<file path="src/rtl/mem_arb_pkg.sv">
// mem_arb_pkg: shared types and helpers for the 2:1 instruction/data RAM arbiter.
//   state_e    : arbiter FSM states
//   req_id_e   : requester identity; the value doubles as its bit index in req vectors
//   WORD_W     : RAM / bus word width
//   addr_valid : word-aligned and inside the 2**aw word RAM
package mem_arb_pkg;

  localparam int WORD_W = 32;

  typedef enum logic [1:0] {
    IDLE  = 2'd0,
    ISSUE = 2'd1,
    RESP  = 2'd2
  } state_e;

  typedef enum logic {
    REQ_I = 1'b0,
    REQ_D = 1'b1
  } req_id_e;

  // True when the byte address is word aligned and all bits above the word index are zero.
  function automatic logic addr_valid(input logic [WORD_W-1:0] addr, input int unsigned aw);
    return (addr[1:0] == 2'b00) && ((addr >> (aw + 2)) == 32'd0);
  endfunction

endpackage

</file>
<file path="src/rtl/mem_arbiter_2to1_if.sv">
// mem_arbiter_2to1_if: bundles the CPU-side request ports and the RAM-side port
// of the arbiter.
//   slave  modport : arbiter view (takes requests, drives acks and the RAM)
//   master modport : environment view (CPU core plus RAM instance)
interface mem_arbiter_2to1_if;
  import mem_arb_pkg::*;

  logic              i_req;
  logic [WORD_W-1:0] i_addr;
  logic              i_ack;
  logic [WORD_W-1:0] i_rdata;
  logic              d_req;
  logic              d_we;
  logic [WORD_W-1:0] d_addr;
  logic [WORD_W-1:0] d_wdata;
  logic              d_ack;
  logic [WORD_W-1:0] d_rdata;
  logic [WORD_W-1:0] ram_a;
  logic              ram_we;
  logic [WORD_W-1:0] ram_wd;
  logic [WORD_W-1:0] ram_rd;
  logic              err;
  logic              busy;

  modport slave (
    input  i_req, i_addr, d_req, d_we, d_addr, d_wdata, ram_rd,
    output i_ack, i_rdata, d_ack, d_rdata, ram_a, ram_we, ram_wd, err, busy
  );

  modport master (
    output i_req, i_addr, d_req, d_we, d_addr, d_wdata, ram_rd,
    input  i_ack, i_rdata, d_ack, d_rdata, ram_a, ram_we, ram_wd, err, busy
  );

endinterface

</file>
<file path="src/rtl/mem_arb_rr.sv">
// mem_arb_rr: two-way round-robin picker holding the priority bit.
//   clk, rst  : clock, asynchronous active-high reset
//   req[1:0]  : requests, indexed by req_id_e
//   mask[1:0] : eligibility mask applied to req
//   update    : on a completed access, hand priority to the requester left eligible by mask
//   grant     : winning requester (valid when any_grant)
//   any_grant : at least one eligible request
module mem_arb_rr
  import mem_arb_pkg::*;
#(
  parameter int RESET_PRIO = 0
) (
  input  logic       clk,
  input  logic       rst,
  input  logic [1:0] req,
  input  logic [1:0] mask,
  input  logic       update,
  output req_id_e    grant,
  output logic       any_grant
);

  req_id_e    prio_q, prio_d;
  logic [1:0] eligible_s;

  assign eligible_s = req & mask;
  assign any_grant  = |eligible_s;

  // Pick the winner; the priority holder only matters when both are eligible.
  always_comb begin
    grant = prio_q;
    case (eligible_s)
      2'b11:   grant = prio_q;
      2'b10:   grant = REQ_D;
      2'b01:   grant = REQ_I;
      default: grant = prio_q;
    endcase
  end

  // During a response the mask leaves only the other requester eligible, so it names the new holder.
  always_comb begin
    prio_d = prio_q;
    if (update) begin
      prio_d = mask[REQ_D] ? REQ_D : REQ_I;
    end else begin
      prio_d = prio_q;
    end
  end

  // Priority register.
  always_ff @(posedge clk or posedge rst) begin
    if (rst) begin
      prio_q <= (RESET_PRIO != 0) ? REQ_D : REQ_I;
    end else begin
      prio_q <= prio_d;
    end
  end

endmodule

</file>
<file path="src/rtl/mem_arbiter_2to1.sv">
// mem_arbiter_2to1: shares one single-port word-addressed RAM (1-cycle registered
// read) between the instruction-fetch and load/store ports of the core.
//   clk, reset : clock, asynchronous active-high reset
//   bus        : i_* fetch port, d_* load/store port, ram_* RAM port, err, busy
// Flow: IDLE latches the winner -> ISSUE drives the RAM -> RESP acks with ram_rd.
// RESP may chain straight into ISSUE for the other requester.
module mem_arbiter_2to1
  import mem_arb_pkg::*;
#(
  parameter int ADDR_W     = 12,
  parameter int RESET_PRIO = 0
) (
  input  logic                 clk,
  input  logic                 reset,
  mem_arbiter_2to1_if.slave    bus
);

  state_e            state_q, state_d;
  req_id_e           win_q, win_d;
  logic              we_q, we_d;
  logic              valid_q, valid_d;
  logic [WORD_W-1:0] ram_a_q, ram_a_d;
  logic [WORD_W-1:0] ram_wd_q, ram_wd_d;
  logic [WORD_W-1:0] i_rdata_q, i_rdata_d;
  logic [WORD_W-1:0] d_rdata_q, d_rdata_d;

  logic [1:0]        rr_mask_s;
  logic              rr_update_s;
  req_id_e           rr_grant_s;
  logic              rr_any_s;
  logic              latch_s;
  logic [WORD_W-1:0] sel_addr_s;
  logic [WORD_W-1:0] sel_wdata_s;
  logic              sel_we_s;
  logic [WORD_W-1:0] resp_rdata_s;

  mem_arb_rr #(
    .RESET_PRIO (RESET_PRIO)
  ) u_rr (
    .clk       (clk),
    .rst       (reset),
    .req       ({bus.d_req, bus.i_req}),
    .mask      (rr_mask_s),
    .update    (rr_update_s),
    .grant     (rr_grant_s),
    .any_grant (rr_any_s)
  );

  // Request fields of the current winner; fetches never write, so ram_wd keeps its value.
  always_comb begin
    sel_addr_s  = bus.i_addr;
    sel_we_s    = 1'b0;
    sel_wdata_s = ram_wd_q;
    if (rr_grant_s == REQ_D) begin
      sel_addr_s  = bus.d_addr;
      sel_we_s    = bus.d_we;
      sel_wdata_s = bus.d_wdata;
    end else begin
      sel_addr_s  = bus.i_addr;
      sel_we_s    = 1'b0;
      sel_wdata_s = ram_wd_q;
    end
  end

  // Rejected accesses return zero instead of whatever the RAM produced.
  assign resp_rdata_s = valid_q ? bus.ram_rd : 32'd0;

  // Next-state logic and latching of the granted request.
  always_comb begin
    state_d     = state_q;
    win_d       = win_q;
    we_d        = we_q;
    valid_d     = valid_q;
    ram_a_d     = ram_a_q;
    ram_wd_d    = ram_wd_q;
    i_rdata_d   = i_rdata_q;
    d_rdata_d   = d_rdata_q;
    rr_mask_s   = 2'b11;
    rr_update_s = 1'b0;
    latch_s     = 1'b0;
    case (state_q)
      IDLE: begin
        if (rr_any_s) begin
          latch_s = 1'b1;
          state_d = ISSUE;
        end else begin
          state_d = IDLE;
        end
      end
      ISSUE: begin
        state_d = RESP;
      end
      RESP: begin
        // The requester being acked is masked out so only the other one can chain in.
        rr_mask_s   = (win_q == REQ_I) ? 2'b10 : 2'b01;
        rr_update_s = 1'b1;
        if (win_q == REQ_I) begin
          i_rdata_d = resp_rdata_s;
        end else begin
          d_rdata_d = resp_rdata_s;
        end
        if (rr_any_s) begin
          latch_s = 1'b1;
          state_d = ISSUE;
        end else begin
          state_d = IDLE;
        end
      end
      default: begin
        state_d = IDLE;
      end
    endcase
    // ram_a/ram_wd load on entry to ISSUE so they are stable for the whole ISSUE cycle.
    if (latch_s) begin
      win_d    = rr_grant_s;
      we_d     = sel_we_s;
      valid_d  = addr_valid(sel_addr_s, ADDR_W);
      ram_a_d  = {{(WORD_W-ADDR_W){1'b0}}, sel_addr_s[ADDR_W+1:2]};
      ram_wd_d = sel_wdata_s;
    end else begin
      win_d    = win_q;
      we_d     = we_q;
      valid_d  = valid_q;
      ram_a_d  = ram_a_q;
      ram_wd_d = ram_wd_q;
    end
  end

  // State and latched-request registers.
  always_ff @(posedge clk or posedge reset) begin
    if (reset) begin
      state_q   <= IDLE;
      win_q     <= REQ_I;
      we_q      <= 1'b0;
      valid_q   <= 1'b0;
      ram_a_q   <= 32'd0;
      ram_wd_q  <= 32'd0;
      i_rdata_q <= 32'd0;
      d_rdata_q <= 32'd0;
    end else begin
      state_q   <= state_d;
      win_q     <= win_d;
      we_q      <= we_d;
      valid_q   <= valid_d;
      ram_a_q   <= ram_a_d;
      ram_wd_q  <= ram_wd_d;
      i_rdata_q <= i_rdata_d;
      d_rdata_q <= d_rdata_d;
    end
  end

  // Outputs decode registered state only; reset clears state_q at once, dropping ram_we.
  assign bus.i_ack   = (state_q == RESP) && (win_q == REQ_I);
  assign bus.d_ack   = (state_q == RESP) && (win_q == REQ_D);
  assign bus.err     = (state_q == RESP) && !valid_q;
  assign bus.busy    = (state_q != IDLE);
  assign bus.ram_we  = (state_q == ISSUE) && we_q && valid_q;
  assign bus.ram_a   = ram_a_q;
  assign bus.ram_wd  = ram_wd_q;
  // Read data comes straight off ram_rd in the ack cycle, then holds from the register.
  assign bus.i_rdata = bus.i_ack ? resp_rdata_s : i_rdata_q;
  assign bus.d_rdata = bus.d_ack ? resp_rdata_s : d_rdata_q;

endmodule

</file>
<file path="src/flat_wrapper.sv">
// flat-port wrapper written by rule: the top's interface ports become plain ports
module mem_arbiter_2to1_flat import mem_arb_pkg::*;
#(
  parameter int ADDR_W     = 12,
  parameter int RESET_PRIO = 0
)
  (clk, reset, bus_i_req, bus_i_addr, bus_d_req, bus_d_we, bus_d_addr, bus_d_wdata, bus_ram_rd, bus_i_ack, bus_i_rdata, bus_d_ack, bus_d_rdata, bus_ram_a, bus_ram_we, bus_ram_wd, bus_err, bus_busy);
  mem_arbiter_2to1_if bus_i ();
  input  logic clk;
  input  logic reset;
  input wire logic [$bits(bus_i.i_req)-1:0] bus_i_req;
  input wire logic [$bits(bus_i.i_addr)-1:0] bus_i_addr;
  input wire logic [$bits(bus_i.d_req)-1:0] bus_d_req;
  input wire logic [$bits(bus_i.d_we)-1:0] bus_d_we;
  input wire logic [$bits(bus_i.d_addr)-1:0] bus_d_addr;
  input wire logic [$bits(bus_i.d_wdata)-1:0] bus_d_wdata;
  input wire logic [$bits(bus_i.ram_rd)-1:0] bus_ram_rd;
  output wire logic [$bits(bus_i.i_ack)-1:0] bus_i_ack;
  output wire logic [$bits(bus_i.i_rdata)-1:0] bus_i_rdata;
  output wire logic [$bits(bus_i.d_ack)-1:0] bus_d_ack;
  output wire logic [$bits(bus_i.d_rdata)-1:0] bus_d_rdata;
  output wire logic [$bits(bus_i.ram_a)-1:0] bus_ram_a;
  output wire logic [$bits(bus_i.ram_we)-1:0] bus_ram_we;
  output wire logic [$bits(bus_i.ram_wd)-1:0] bus_ram_wd;
  output wire logic [$bits(bus_i.err)-1:0] bus_err;
  output wire logic [$bits(bus_i.busy)-1:0] bus_busy;
  assign bus_i.i_req = bus_i_req;
  assign bus_i.i_addr = bus_i_addr;
  assign bus_i.d_req = bus_d_req;
  assign bus_i.d_we = bus_d_we;
  assign bus_i.d_addr = bus_d_addr;
  assign bus_i.d_wdata = bus_d_wdata;
  assign bus_i.ram_rd = bus_ram_rd;
  assign bus_i_ack = bus_i.i_ack;
  assign bus_i_rdata = bus_i.i_rdata;
  assign bus_d_ack = bus_i.d_ack;
  assign bus_d_rdata = bus_i.d_rdata;
  assign bus_ram_a = bus_i.ram_a;
  assign bus_ram_we = bus_i.ram_we;
  assign bus_ram_wd = bus_i.ram_wd;
  assign bus_err = bus_i.err;
  assign bus_busy = bus_i.busy;
  mem_arbiter_2to1 #(.ADDR_W(ADDR_W), .RESET_PRIO(RESET_PRIO)) u_core (.clk(clk), .reset(reset), .bus(bus_i));
endmodule
</file>
<file path="config.mk">
export PLATFORM = asap7
export DESIGN_NAME = mem_arbiter_2to1_flat
export DESIGN_NICKNAME = d
export VERILOG_FILES = /design/src/rtl/mem_arb_pkg.sv /design/src/rtl/mem_arbiter_2to1_if.sv /design/src/rtl/mem_arb_rr.sv /design/src/rtl/mem_arbiter_2to1.sv /design/src/flat_wrapper.sv
export SDC_FILE = /design/constraint.sdc
export NUM_CORES = 1
export LEC_CHECK = 0
export ABC_AREA = 1
export BUFFER_PORTS_ARGS = -buffer_cell BUFx2_ASAP7_75t_R
export CAP_MARGIN = 30
export CORE_AREA = 1 1 10.7 20.4
export CORNER = BC
export CTS_CLUSTER_SIZE = 25
export DETAILED_ROUTE_END_ITERATION = 8
export DIE_AREA = 0 0 11.7 21.4
export GPL_ROUTABILITY_DRIVEN = 0
export PLACE_DENSITY = 0.74
export RECOVER_POWER = 50
export SKIP_CTS_REPAIR_TIMING = 1
export SLEW_MARGIN = 20
export SYNTH_ARGS = -nofsm -noshare
export SYNTH_HDL_FRONTEND = slang
export SYNTH_SLANG_ARGS = --single-unit
</file>
<file path="constraint.sdc">
# times in ps, capacitances in fF
create_clock -name clk -period 375 [get_ports clk]
set_input_delay 93.75 -clock clk [delete_from_list [all_inputs] [get_ports clk]]
set_output_delay 93.75 -clock clk [all_outputs]
set_load 0.5 [all_outputs]
</file>
# [Word-level counts from Yosys, hierarchy flattened]
# Cells that the tools add are included.
[classes] n_addsub=0 eq_ne=4 muxes=14 shift=0 magnitude_cmp=0 multipliers=0 div=0 reduce_logical=16 bitwise_logic=2
[ops] cell="$mux W32" count=4
[ops] cell="$logic_not A32 Y1" count=1
[ops] cell="$logic_and A1 B1 Y1" count=6
[ops] cell="$mux W1" count=6
[ops] cell="$reduce_and A2 Y1" count=3
[ops] cell="$eq A2 B1 Y1 const B" count=2
[ops] cell="$eq A2 B2 Y1 const B" count=2
[ops] cell="$logic_not A2 Y1" count=2
[ops] cell="$mux W2" count=2
[ops] cell="$pmux W2 S2" count=1
[ops] cell="$reduce_or A2 Y1" count=2
[ops] cell="$and A2 B2 Y2" count=1
[ops] cell="$pmux W1 S2" count=1
[ops] cell="$reduce_bool A2 Y1" count=1
[ops] cell="$logic_not A1 Y1" count=1
[ops] cell="$not A1 Y1" count=1
[word_totals] latch_bits=0 mem_bits_rw=0 inputBits=133 output_inout_bits=133 elab_cells=45 rom_bits=0 ff_bits=114 n_memories=0

# [Logic depth before layout (Yosys ltp)]
# Gate-level depths: netlist of run 1.
[logic_depth] word_depth=8 depth_mapped=10 mapped_depth_nobuf=8

# [By module]
# Synthesis of run 1 repeated with hierarchy kept, for this count alone.
[hier_totals] cells_unflattened=582 hier_area_um2=80.948
[modules_own_cells] mod="mem_arbiter_2to1" seq_area_each_um2=42.836 instances=1 cells_per_inst=571 area_per_inst_um2=79.578
[modules_own_cells] mod="mem_arb_rr" seq_area_each_um2=0.379 instances=1 cells_per_inst=11 area_per_inst_um2=1.371

# [Least setup slack after synthesis of run 1]
# Ideal clock, no wire load.
[synth_path] path_kind="flip-flop to output port" startpoint="register u_core.state_q[1]" endpoint="output bus_i_rdata[10]" t_required_ps=281.2 arrival_ps=172.3 stages_incl_launch_ff=7 path_slack_ps=109.0 n_path_buf=1 cell_sequence="DFFASRHQNx1 -> INVx2 -> NAND3x1 -> INVx1 -> BUFx2 -> AND3x1 -> AO21x1"
[synth_between] elab_chain_len=3
[synth_lines] element="start, declared" line="mem_arbiter_2to1.sv:18" rtl="state_e state_q, state_d;"
[synth_lines] element="start signal, assigned" line="mem_arbiter_2to1.sv:141" rtl="state_q <= state_d;"
[synth_lines] element="$eq A2 B2 Y1" line="mem_arbiter_2to1.sv:153" rtl="assign bus.i_ack = (state_q == RESP) && (win_q == REQ_I);"
[synth_lines] element="$logic_and A1 B1 Y1" line="mem_arbiter_2to1.sv:153"
[synth_lines] element="$mux W32" line="mem_arbiter_2to1.sv:161" rtl="assign bus.i_rdata = bus.i_ack ? resp_rdata_s : i_rdata_q;"
[synth_lines] element="end, declared" line="flat_wrapper.sv:19" rtl="output wire logic [$bits(bus_i.i_rdata)-1:0] bus_i_rdata;"
# No other way between the ends.

# [Worst setup path in the final report of run 1]
[layout_path] startpoint="register u_core.state_q[0]" endpoint="output bus_d_rdata[3]"
[layout_between] elab_chain_len=3
[layout_lines] element="$eq A2 B2 Y1" line="mem_arbiter_2to1.sv:154" rtl="assign bus.d_ack = (state_q == RESP) && (win_q == REQ_D);"
[layout_lines] element="$logic_and A1 B1 Y1" line="mem_arbiter_2to1.sv:154"
[layout_lines] element="$mux W32" line="mem_arbiter_2to1.sv:162" rtl="assign bus.d_rdata = bus.d_ack ? resp_rdata_s : d_rdata_q;"
[layout_lines] element="end, declared" line="flat_wrapper.sv:21" rtl="output wire logic [$bits(bus_i.d_rdata)-1:0] bus_d_rdata;"
# No other way between the ends.

==> flow_summary_export.csv, run 1 <==
group,metric,value,unit
synth,synth-compound-area-share,0.1657,
routing,wirelength,1935,um
outcome,status,"complete, no violations",
cts,clkSinkCount,114,
worst_setup_path,cp.depth,8,
routing,vias_per_cell,5.593,
final_layout,syn_to_final_growth,36.75,%
grt,grt_pass1_vias,6111,
cts,tritoncts,"built",
min_path,min_path_cells,1,
final_layout,nNetsFinal,1084,
synth,synth_area,81.49,um2
synth,synth_comb_area_leader,"simple AND/OR/NAND/NOR gates",
floorplanning,fp-row-count,71,
routing,drc,0,
worst_setup_path,path_cells,"INVx4, NOR2x1, NAND2x1, INVx1, BUFx3, AND3x1, AO21x1, BUFx2",
routing,drt-pass1-iter-count,4,
synth,synth_xor_area_frac,0,
timing,period_minus_slack,356.3,ps
final_layout,drive_above_1_share,0.3053,
worst_setup_path,max_stage_delay,62,ps
power,leakagePower,51.15,nW
place,dp_slack,85.19,ps
grt,gr-usage-all-layers,0.09776,
floorplanning,ioPinCount,266,
final_layout,antenna_cells,0,
grt,grt-ovfl-total,0,
synth,synth_warnings,1,
run,maxCapViolations,0,
floorplanning,die_x,11.70,um
routing,drt-initial-drc-count,99,
min_path,hp-class,"reg2reg",
floorplanning,die_h,21.40,um
synth,synth-simple-area-share,0.1836,
grt,grt_pass1_wl,3064,um
synth,synth_cells,595,
power,p_per_area,19340,nW/um2
floorplanning,fp.coreArea,185.3,um2
worst_setup_path,cp_slowest_cell,"DFFASRHQNx1",
synth,synthAdderAreaFrac,0,
worst_setup_path,critPathLaunchType,"flip-flop",
timing,drv_slew,0,
cts,insertion_delay,63,ps
synth,yosysSeqAreaShare,0.5303,
timing,clock.fmax,2807,MHz
cts,cts_made_buffers,17,
worst_setup_path,rr_worst_depth,8,
final_layout,final_cell_mix,"BUFx2 (248), INVx1 (125), DFFASRHQNx1 (114), TIEHIx1 (114), AND3x1 (68)",
worst_setup_path,crit_type,"reg2out",
synth,synth_cell_type_count,20,
cts,cts.clk_slew.worst_paths,10,ps
routing,drtAntennaViolNets,0,
timing,tightestPinTransition,213.8,ps
timing,finClkSkew,5.220,ps
place,portBuffers,245,
cts,h-tree-depth,4,
timing,finalCritPeriodShare,0.9501,
timing,rsz0062_at_grt,"false",
cts,cts_buffer_depth,2,
synth,synth_top_cell_area_share,0.5303,
timing,layout_setup_ws,18.73,ps
place,dp_hpwl,1523,um
worst_setup_path,path_buf_inv,4,
timing,setup_viol,0,
cts,root_buffer,"BUFx4",
timing,slew_headroom,0.3320,
worst_setup_path,crit_family,"buffers and inverters",
final_layout,fill_cells,1049,
floorplanning,start_util,0.4398,
power,ir_drop,4.853,mV
synth,synth-seq-cells,114,
worst_setup_path,required,281,ps
synth,yosys.area.top_type,"DFFASRHQNx1",
worst_setup_path,end_kind,"output pin",
floorplanning,die_area,250.4,um2
routing,wl_per_cell,1.751,um
synth,avgSynthCellArea,0.1370,um2
worst_setup_path,cp_max_fo,33,
timing,fin_tns_setup,0,ps
timing,final-hold-violation-count,0,
grt,grt_max_degree,67,
worst_setup_path,cp.arrival,263,ps
routing,vias,6180,
synth,ys_top_cells_by_area,"DFFASRHQNx1 (53%), AND3x1 (7.3%), AO21x1 (7.2%)",
final_layout,final_common_cell,"BUFx2",
worst reg2reg max path: cells and delay by family, from the launching register on:
family,cells,stage delay [ps]
simple gates,3,94
flops,1,49
compound gates,2,52
buf+inv,3,62
logic make-up after synthesis:
| group | count (synthesis) |
|---|---|
| buffers and inverters | 179 |
| and+or+nand+nor | 168 |
| AOI/OAI and AO/OA | 132 |
| DFF | 114 |
| other | 2 |
layer usage:
layer  global-route usage  vias up  wire, um
M7                      0        -         0
M6                      0        0         0
M5                0.05607        0       165
M4                0.04954      142       229
M3                 0.1960      445       946
M2                 0.1808     3198       594
M1                      -     2395         -
Yosys cell counts, drive strengths merged:
library cell and instances:
BUF 51, AND2 3, INV 128, NAND3 2, AOI211 1, AO21 67
TIEHI 1, NAND2 57, OAI21 36, NOR2 38, AOI21 28, TIELO 1
DFFASRHQN 114, AND3 68
power by group:
part	internal (mW)	leakage, nW	switching (mW)	total (mW)
clock network	0.346	4.68	0.197	0.543
registers	0.671	12.4	0.0957	0.767
logic	0.384	34.0	0.462	0.846
total	1.40	51.1	0.755	2.16
final cells by class:
class | count | area [um2] | area share
Clock buffer | 24 | 4.593 | 0.04121
Inverter | 128 | 5.701 | 0.05116
Timing Repair Buffer | 256 | 18.95 | 0.1701
Tap cell | 142 | 4.141 | 0.03716
Sequential cell | 114 | 43.22 | 0.3878
Tie cell | 134 | 5.861 | 0.05260
Multi-Input combinational cell | 300 | 28.40 | 0.2549
Clock inverter | 7 | 0.5686 | 0.005103
through the flow:
stage	instance area (um2)	power (mW)	hold slack [ps]	utilization	cells
2_1_floorplan	87.26	1.328	36.93	-	727
3_3_place_gp	106.3	1.622	37.80	0.5738	1073
3_5_place_dp	106.5	1.633	38.06	0.5746	1074
4_1_cts	111.6	2.177	38.31	0.6024	1105
5_1_grt	111.4	2.242	39.21	0.6014	1105
6_report	111.4	2.156	38.08	0.6014	1105
state kept, by name, indices dropped and copies added, names as in the netlist:
signal	flops
u_core.bus.ram_wd	32
u_core.d_rdata_q	32
u_core.i_rdata_q	32
u_core.bus.ram_a	12
u_core.state_q	2
u_core.u_rr.prio_q	1
u_core.valid_q	1
u_core.we_q	1
u_core.win_q	1
path summary, 6_finish.rpt:
kind                                       start               endpoint  slack (ps)
max                            u_core.state_q[0]         bus_d_rdata[3]          19
min                        u_core.bus.ram_wd[24]  u_core.bus.ram_wd[24]          38
max reg2reg                    u_core.state_q[1]         u_core.valid_q         105
min reg2reg                u_core.bus.ram_wd[24]  u_core.bus.ram_wd[24]          38
max in group asynchronous                  reset  u_core.bus.ram_wd[24]         148
min in group asynchronous                  reset   u_core.bus.ram_wd[2]          86
Power figures use the tool's default switching activity.
==> run 2, diff against run 1 <==
--- a/config.mk
+++ b/config.mk
@@ -8,13 +8,14 @@
 export ABC_AREA = 1
 export BUFFER_PORTS_ARGS = -buffer_cell BUFx2_ASAP7_75t_R
 export CAP_MARGIN = 30
-export CORE_AREA = 1 1 10.7 20.4
+export CORE_AREA = 1 1 12.8 24.7
 export CORNER = BC
 export CTS_CLUSTER_SIZE = 25
 export DETAILED_ROUTE_END_ITERATION = 8
-export DIE_AREA = 0 0 11.7 21.4
+export DIE_AREA = 0 0 13.8 25.7
 export GPL_ROUTABILITY_DRIVEN = 0
-export PLACE_DENSITY = 0.74
+export MAX_ROUTING_LAYER = M5
+export PLACE_DENSITY = 0.55
 export RECOVER_POWER = 50
 export SKIP_CTS_REPAIR_TIMING = 1
 export SLEW_MARGIN = 20
==> run 2 against run 1 <==
Sequential cell count unchanged. Count of clock-buffer cells in the layout grew 4. Global-route usage is 0.098 points higher. Critical path depth unchanged. Power rose by 13%. Register-to-register slack got worse by 6 ps. Critical path type unchanged. Critical endpoint is now bus_d_rdata[9]. Largest cell class unchanged.
==> flow_summary_export.csv, run 2 (synthesis results as in run 1) <==
group,metric,value,unit
power,switchingPower,799.1,uW
timing,clock.fmax,2763,MHz
place,dp_hpwl,1682,um
cts,clkSinkCount,114,
final_layout,fill_cells,1477,
worst_setup_path,cp_max_fo,28,
final_layout,final_cell_mix,"BUFx2 (252), INVx1 (125), DFFASRHQNx1 (114), TIEHIx1 (114), AND3x1 (68)",
cts,insertion_delay,58,ps
final_layout,nNetsFinal,1088,
power,internal_power,1.631,mW
timing,tightestPinTransition,209.4,ps
final_layout,multi_input_area,28.46,um2
timing,finalCritPeriodShare,0.9651,
routing,vias,6231,
grt,grt_max_degree,64,
worst_setup_path,max_stage_delay,59,ps
cts,root_buffer,"BUFx8",
timing,finClkSkew,3.977,ps
timing,hold_slack,37.93,ps
power,leakagePower,54.37,nW
final_layout,register_area,43.22,um2
power,swShare,0.3288,
floorplanning,die_x,13.80,um
routing,m3RoutedLength,1043,um
routing,wirelength,2167,um
cts,h-tree-depth,4,
power,ir_drop,4.901,mV
grt,gr-usage-all-layers,0.09873,
floorplanning,die_area,354.7,um2
timing,final-hold-violation-count,0,
cts,cts_buffer_depth,2,
power,p_comb_frac,0.355,
worst_setup_path,path_cells,"INVx4, NOR2x2, NAND2x1, INVx1, BUFx3, AND3x1, AO21x1, BUFx2",
power,p_clk_frac,0.329,
routing,drt-initial-drc-count,78,
cts,tritoncts,"built",
grt,grt_pass1_wl,3303,um
floorplanning,ioPinCount,266,
power,power_frac_seq,0.316,
floorplanning,die_h,25.70,um
grt,grt-ovfl-total,0,
timing,period_minus_slack,361.9,ps
cts,cts_made_buffers,17,
routing,wl_m4,197,um
final_layout,syn_to_final_growth,41.63,%
final_layout,antenna_cells,0,
timing,rsz0062_at_grt,"false",
final_layout,final_common_cell,"BUFx2",
worst_setup_path,cp_slowest_cell,"DFFASRHQNx1",
routing,vias_per_cell,5.456,
worst_setup_path,required,281,ps
floorplanning,fp.coreArea,276.5,um2
routing,m2_length,780,um
timing,fin_tns_setup,0,ps
place,portBuffers,245,
floorplanning,fp-row-count,87,
final_layout,drive_above_1_share,0.3099,
min_path,hp-class,"reg2reg",
cts,cts.clk_slew.worst_paths,9,ps
power,finalPower,2.430,mW
timing,slew_headroom,0.3455,
timing,setup_viol,0,
worst_setup_path,end_kind,"output pin",
place,placed_cells,1108,
worst_setup_path,cp.arrival,268,ps
power,p_per_area,21060,nW/um2
final_layout,fin_cells,1142,
routing,drc,0,
grt,grt_pass1_vias,6122,
routing,drtAntennaViolNets,0,
routing,drt-pass1-iter-count,3,
worst_setup_path,crit_type,"reg2out",
timing,drv_slew,0,
worst_setup_path,critPathLaunchType,"flip-flop",
outcome,status,"complete, no violations",
run,maxCapViolations,0,
routing,wl_per_cell,1.898,um
floorplanning,start_util,0.2947,
## run 2: cell count changes in the layout (fill, tap and decap cells not counted)
cell / before / now
BUFx10: 16 / 0
BUFx16f: 0 / 16
BUFx12: 0 / 7
BUFx2: 248 / 252
BUFx8: 7 / 3
INVx3: 5 / 2
BUFx3: 5 / 6
BUFx4: 1 / 0
BUFx6f: 3 / 4
INVx4: 2 / 3
INVx5: 2 / 1
NOR2x1: 38 / 37
NOR2x2: 0 / 1
## run 2: final timing paths
path,from,endpoint,slack (ps),depth (start not counted)
hold / removal,u_core.bus.ram_wd[19],u_core.bus.ram_wd[19],38,1
hold reg to reg,u_core.bus.ram_wd[19],u_core.bus.ram_wd[19],38,1
setup / recovery,u_core.state_q[0],bus_d_rdata[9],13,8
setup reg to reg,u_core.state_q[1],u_core.valid_q,99,8
max in group asynchronous,reset,u_core.bus.ram_a[1],160,3
min in group asynchronous,reset,u_core.d_rdata_q[8],66,2
## run 2: metal layers
layer | vias up | share of wire | global-route usage
M6 | 0 | 0 | -
M7 | - | 0 | -
M5 | 0 | 0.067 | 0.03912
M3 | 413 | 0.48 | 0.1516
M4 | 127 | 0.091 | 0.03361
M1 | 2404 | - | -
M2 | 3287 | 0.36 | 0.1486
## run 2: worst max-delay path, delay by kind of cell, from the launching register on
family          cells  cell delay, ps
simple gates        3              42
compound gates      1              18
flops               1              59
buf+inv             4              79
## run 2: per-stage QoR
| step | worst slack (ps) | utilization | area [um2] |
|---|---|---|---|
| finish | 13.09 | 0.4174 | 115.4 |
| global route | 1.939 | 0.4174 | 115.4 |
| CTS | 8.795 | 0.4173 | 115.4 |
| detailed placement | 72.29 | 0.3892 | 107.6 |
| global placement | 75.34 | 0.3887 | 107.5 |
| floorplan | 70.44 | - | 87.26 |
## run 2: cell type report
| class | count | share of cell area |
|---|---|---|
| flip-flops and latches | 114 | 0.3744 |
| tie cells | 134 | 0.05078 |
| repair buffers | 260 | 0.1675 |
| multi-input cells | 300 | 0.2466 |
| well taps | 174 | 0.04396 |
| inverters | 128 | 0.04939 |
| clock buffers | 28 | 0.06443 |
| clock inverters | 4 | 0.002906 |
## run 2: power by group through the flow
stage | Clock, mW | Combinational (mW) | Sequential [mW]
6_report | 0.799 | 0.863 | 0.768
2_1_floorplan | 0 | 0.561 | 0.766
3_5_place_dp | 0 | 0.871 | 0.776
4_1_cts | 0.813 | 0.875 | 0.769
5_1_grt | 0.829 | 0.917 | 0.779
3_3_place_gp | 0 | 0.866 | 0.776
==> run 3, diff against run 2 <==
--- a/config.mk
+++ b/config.mk
@@ -16,7 +16,6 @@
 export GPL_ROUTABILITY_DRIVEN = 0
 export MAX_ROUTING_LAYER = M5
 export PLACE_DENSITY = 0.55
-export RECOVER_POWER = 50
 export SKIP_CTS_REPAIR_TIMING = 1
 export SLEW_MARGIN = 20
 export SYNTH_ARGS = -nofsm -noshare
==> run 3 against run 2 <==
Sequential share of layout area is 0.052 points lower. Wire length fell by 0.14%. Critical path type unchanged. Highest routed layer unchanged. Cell count unchanged. Register-to-register slack improved by 17 ps.
==> flow_summary_export.csv, run 3 (synthesis results as in run 1) <==
group,metric,value,unit
floorplanning,start_util,0.2947,
floorplanning,fp.coreArea,276.5,um2
power,leakagePower,54.63,nW
grt,grt_pass1_vias,6122,
cts,cts_buffer_depth,2,
floorplanning,die_x,13.80,um
routing,wl_per_cell,1.895,um
floorplanning,die_h,25.70,um
final_layout,fin_cells,1142,
grt,grt-ovfl-total,0,
timing,setup_viol,0,
routing,drt-initial-drc-count,38,
final_layout,final_cell_mix,"BUFx2 (247), INVx1 (123), DFFASRHQNx1 (114), TIEHIx1 (114), AND3x1 (68)",
routing,drt-pass1-iter-count,3,
cts,cts.clk_slew.worst_paths,9,ps
outcome,status,"complete, no violations",
cts,h-tree-depth,4,
worst_setup_path,crit_family,"buffers and inverters",
worst_setup_path,cp.arrival,269,ps
grt,grt_pass1_wl,3303,um
routing,vias,6215,
final_layout,final_common_cell,"BUFx2",
final_layout,nNetsFinal,1088,
timing,finClkSkew,3.672,ps
worst_setup_path,path_cells,"INVx4, NOR2x2, NAND2x1, INVx1, BUFx3, AND3x1, AO21x1, BUFx2",
place,dpl_cell_area,107.6,um2
final_layout,antenna_cells,0,
worst_setup_path,cp_max_fo,28,
final_layout,drive_above_1_share,0.3120,
cts,root_buffer,"BUFx8",
routing,drtAntennaViolNets,0,
power,p_per_area,21030,nW/um2
timing,finalCritPeriodShare,0.9664,
routing,vias_per_cell,5.442,
grt,gr-usage-all-layers,0.09873,
power,ir_drop,4.906,mV
cts,insertion_delay,58,ps
worst_setup_path,critPathLaunchType,"flip-flop",
worst_setup_path,crit_type,"reg2out",
worst_setup_path,max_stage_delay,60,ps
timing,layout_setup_ws,12.59,ps
routing,m3RoutedLength,1043,um
worst_setup_path,cp_slowest_cell,"DFFASRHQNx1",
floorplanning,ioPinCount,266,
routing,wl_m4,191,um
floorplanning,fp-row-count,87,
timing,final-hold-violation-count,0,
final_layout,syn_to_final_growth,41.83,%
timing,period_minus_slack,362.4,ps
place,dp_slack,72.29,ps
timing,tightestPinTransition,114.5,ps
run,maxCapViolations,0,
final_layout,fin_util,0.4180,
timing,clock.fmax,2759,MHz
place,portBuffers,245,
cts,clkSinkCount,114,
routing,m2_length,783,um
final_layout,design_area,115.6,um2
place,placed_cells,1108,
timing,drv_slew,0,
worst_setup_path,path_buf_inv,4,
cts,cts_made_buffers,17,
place,dp_hpwl,1682,um
min_path,hp-class,"reg2reg",
routing,wirelength,2164,um
grt,grt_max_degree,64,
routing,drc,0,
worst_setup_path,end_kind,"output pin",
cts,tritoncts,"built",
timing,fin_tns_setup,0,ps
worst_setup_path,required,281,ps
timing,slew_headroom,0.6423,
timing,rsz0062_at_grt,"false",
floorplanning,die_area,354.7,um2
final_layout,fill_cells,1473,
run 3: metrics by stage:
step	hold WS, ps	power, mW
2_1_floorplan	36.93	1.328
3_3_place_gp	37.72	1.641
5_1_grt	38.77	2.526
4_1_cts	38.26	2.457
6_report	37.95	2.431
3_5_place_dp	38.01	1.647
run 3: worst paths after layout:
path,from,slack [ps],depth (start not counted),to
worst max-delay path,u_core.state_q[0],13,8,bus_d_rdata[4]
worst max register to register,u_core.state_q[1],116,8,u_core.valid_q
min in group asynchronous,reset,46,2,u_core.d_rdata_q[8]
max in group asynchronous,reset,239,3,u_core.bus.ram_a[7]
worst min register to register,u_core.bus.ram_wd[19],38,1,u_core.bus.ram_wd[19]
worst min-delay path,u_core.bus.ram_wd[19],38,1,u_core.bus.ram_wd[19]
run 3: routing by layer:
layer / global-route usage / part of all wire / up-vias
M3: 0.1516 / 0.48 / 406
M1: - / - / 2404
M5: 0.03912 / 0.067 / 0
M4: 0.03361 / 0.088 / 127
M6: - / 0 / 0
M2: 0.1486 / 0.36 / 3278
M7: - / 0 / -
run 3: final cells by class:
class / instances / area (um2) / area share
Clock buffer: 28 / 7.436 / 0.06434
Clock inverter: 4 / 0.3353 / 0.002901
Inverter: 128 / 5.730 / 0.04958
Multi-Input combinational cell: 300 / 28.46 / 0.2462
Sequential cell: 114 / 43.22 / 0.3739
Tap cell: 174 / 5.074 / 0.04390
Tie cell: 134 / 5.861 / 0.05071
Timing Repair Buffer: 260 / 19.46 / 0.1684
run 3: report_power, final:
part	internal (mW)	total [mW]	switching, mW
clock	0.567	0.799	0.231
sequential	0.672	0.768	0.0959
combinational	0.393	0.865	0.472
total	1.63	2.43	0.799
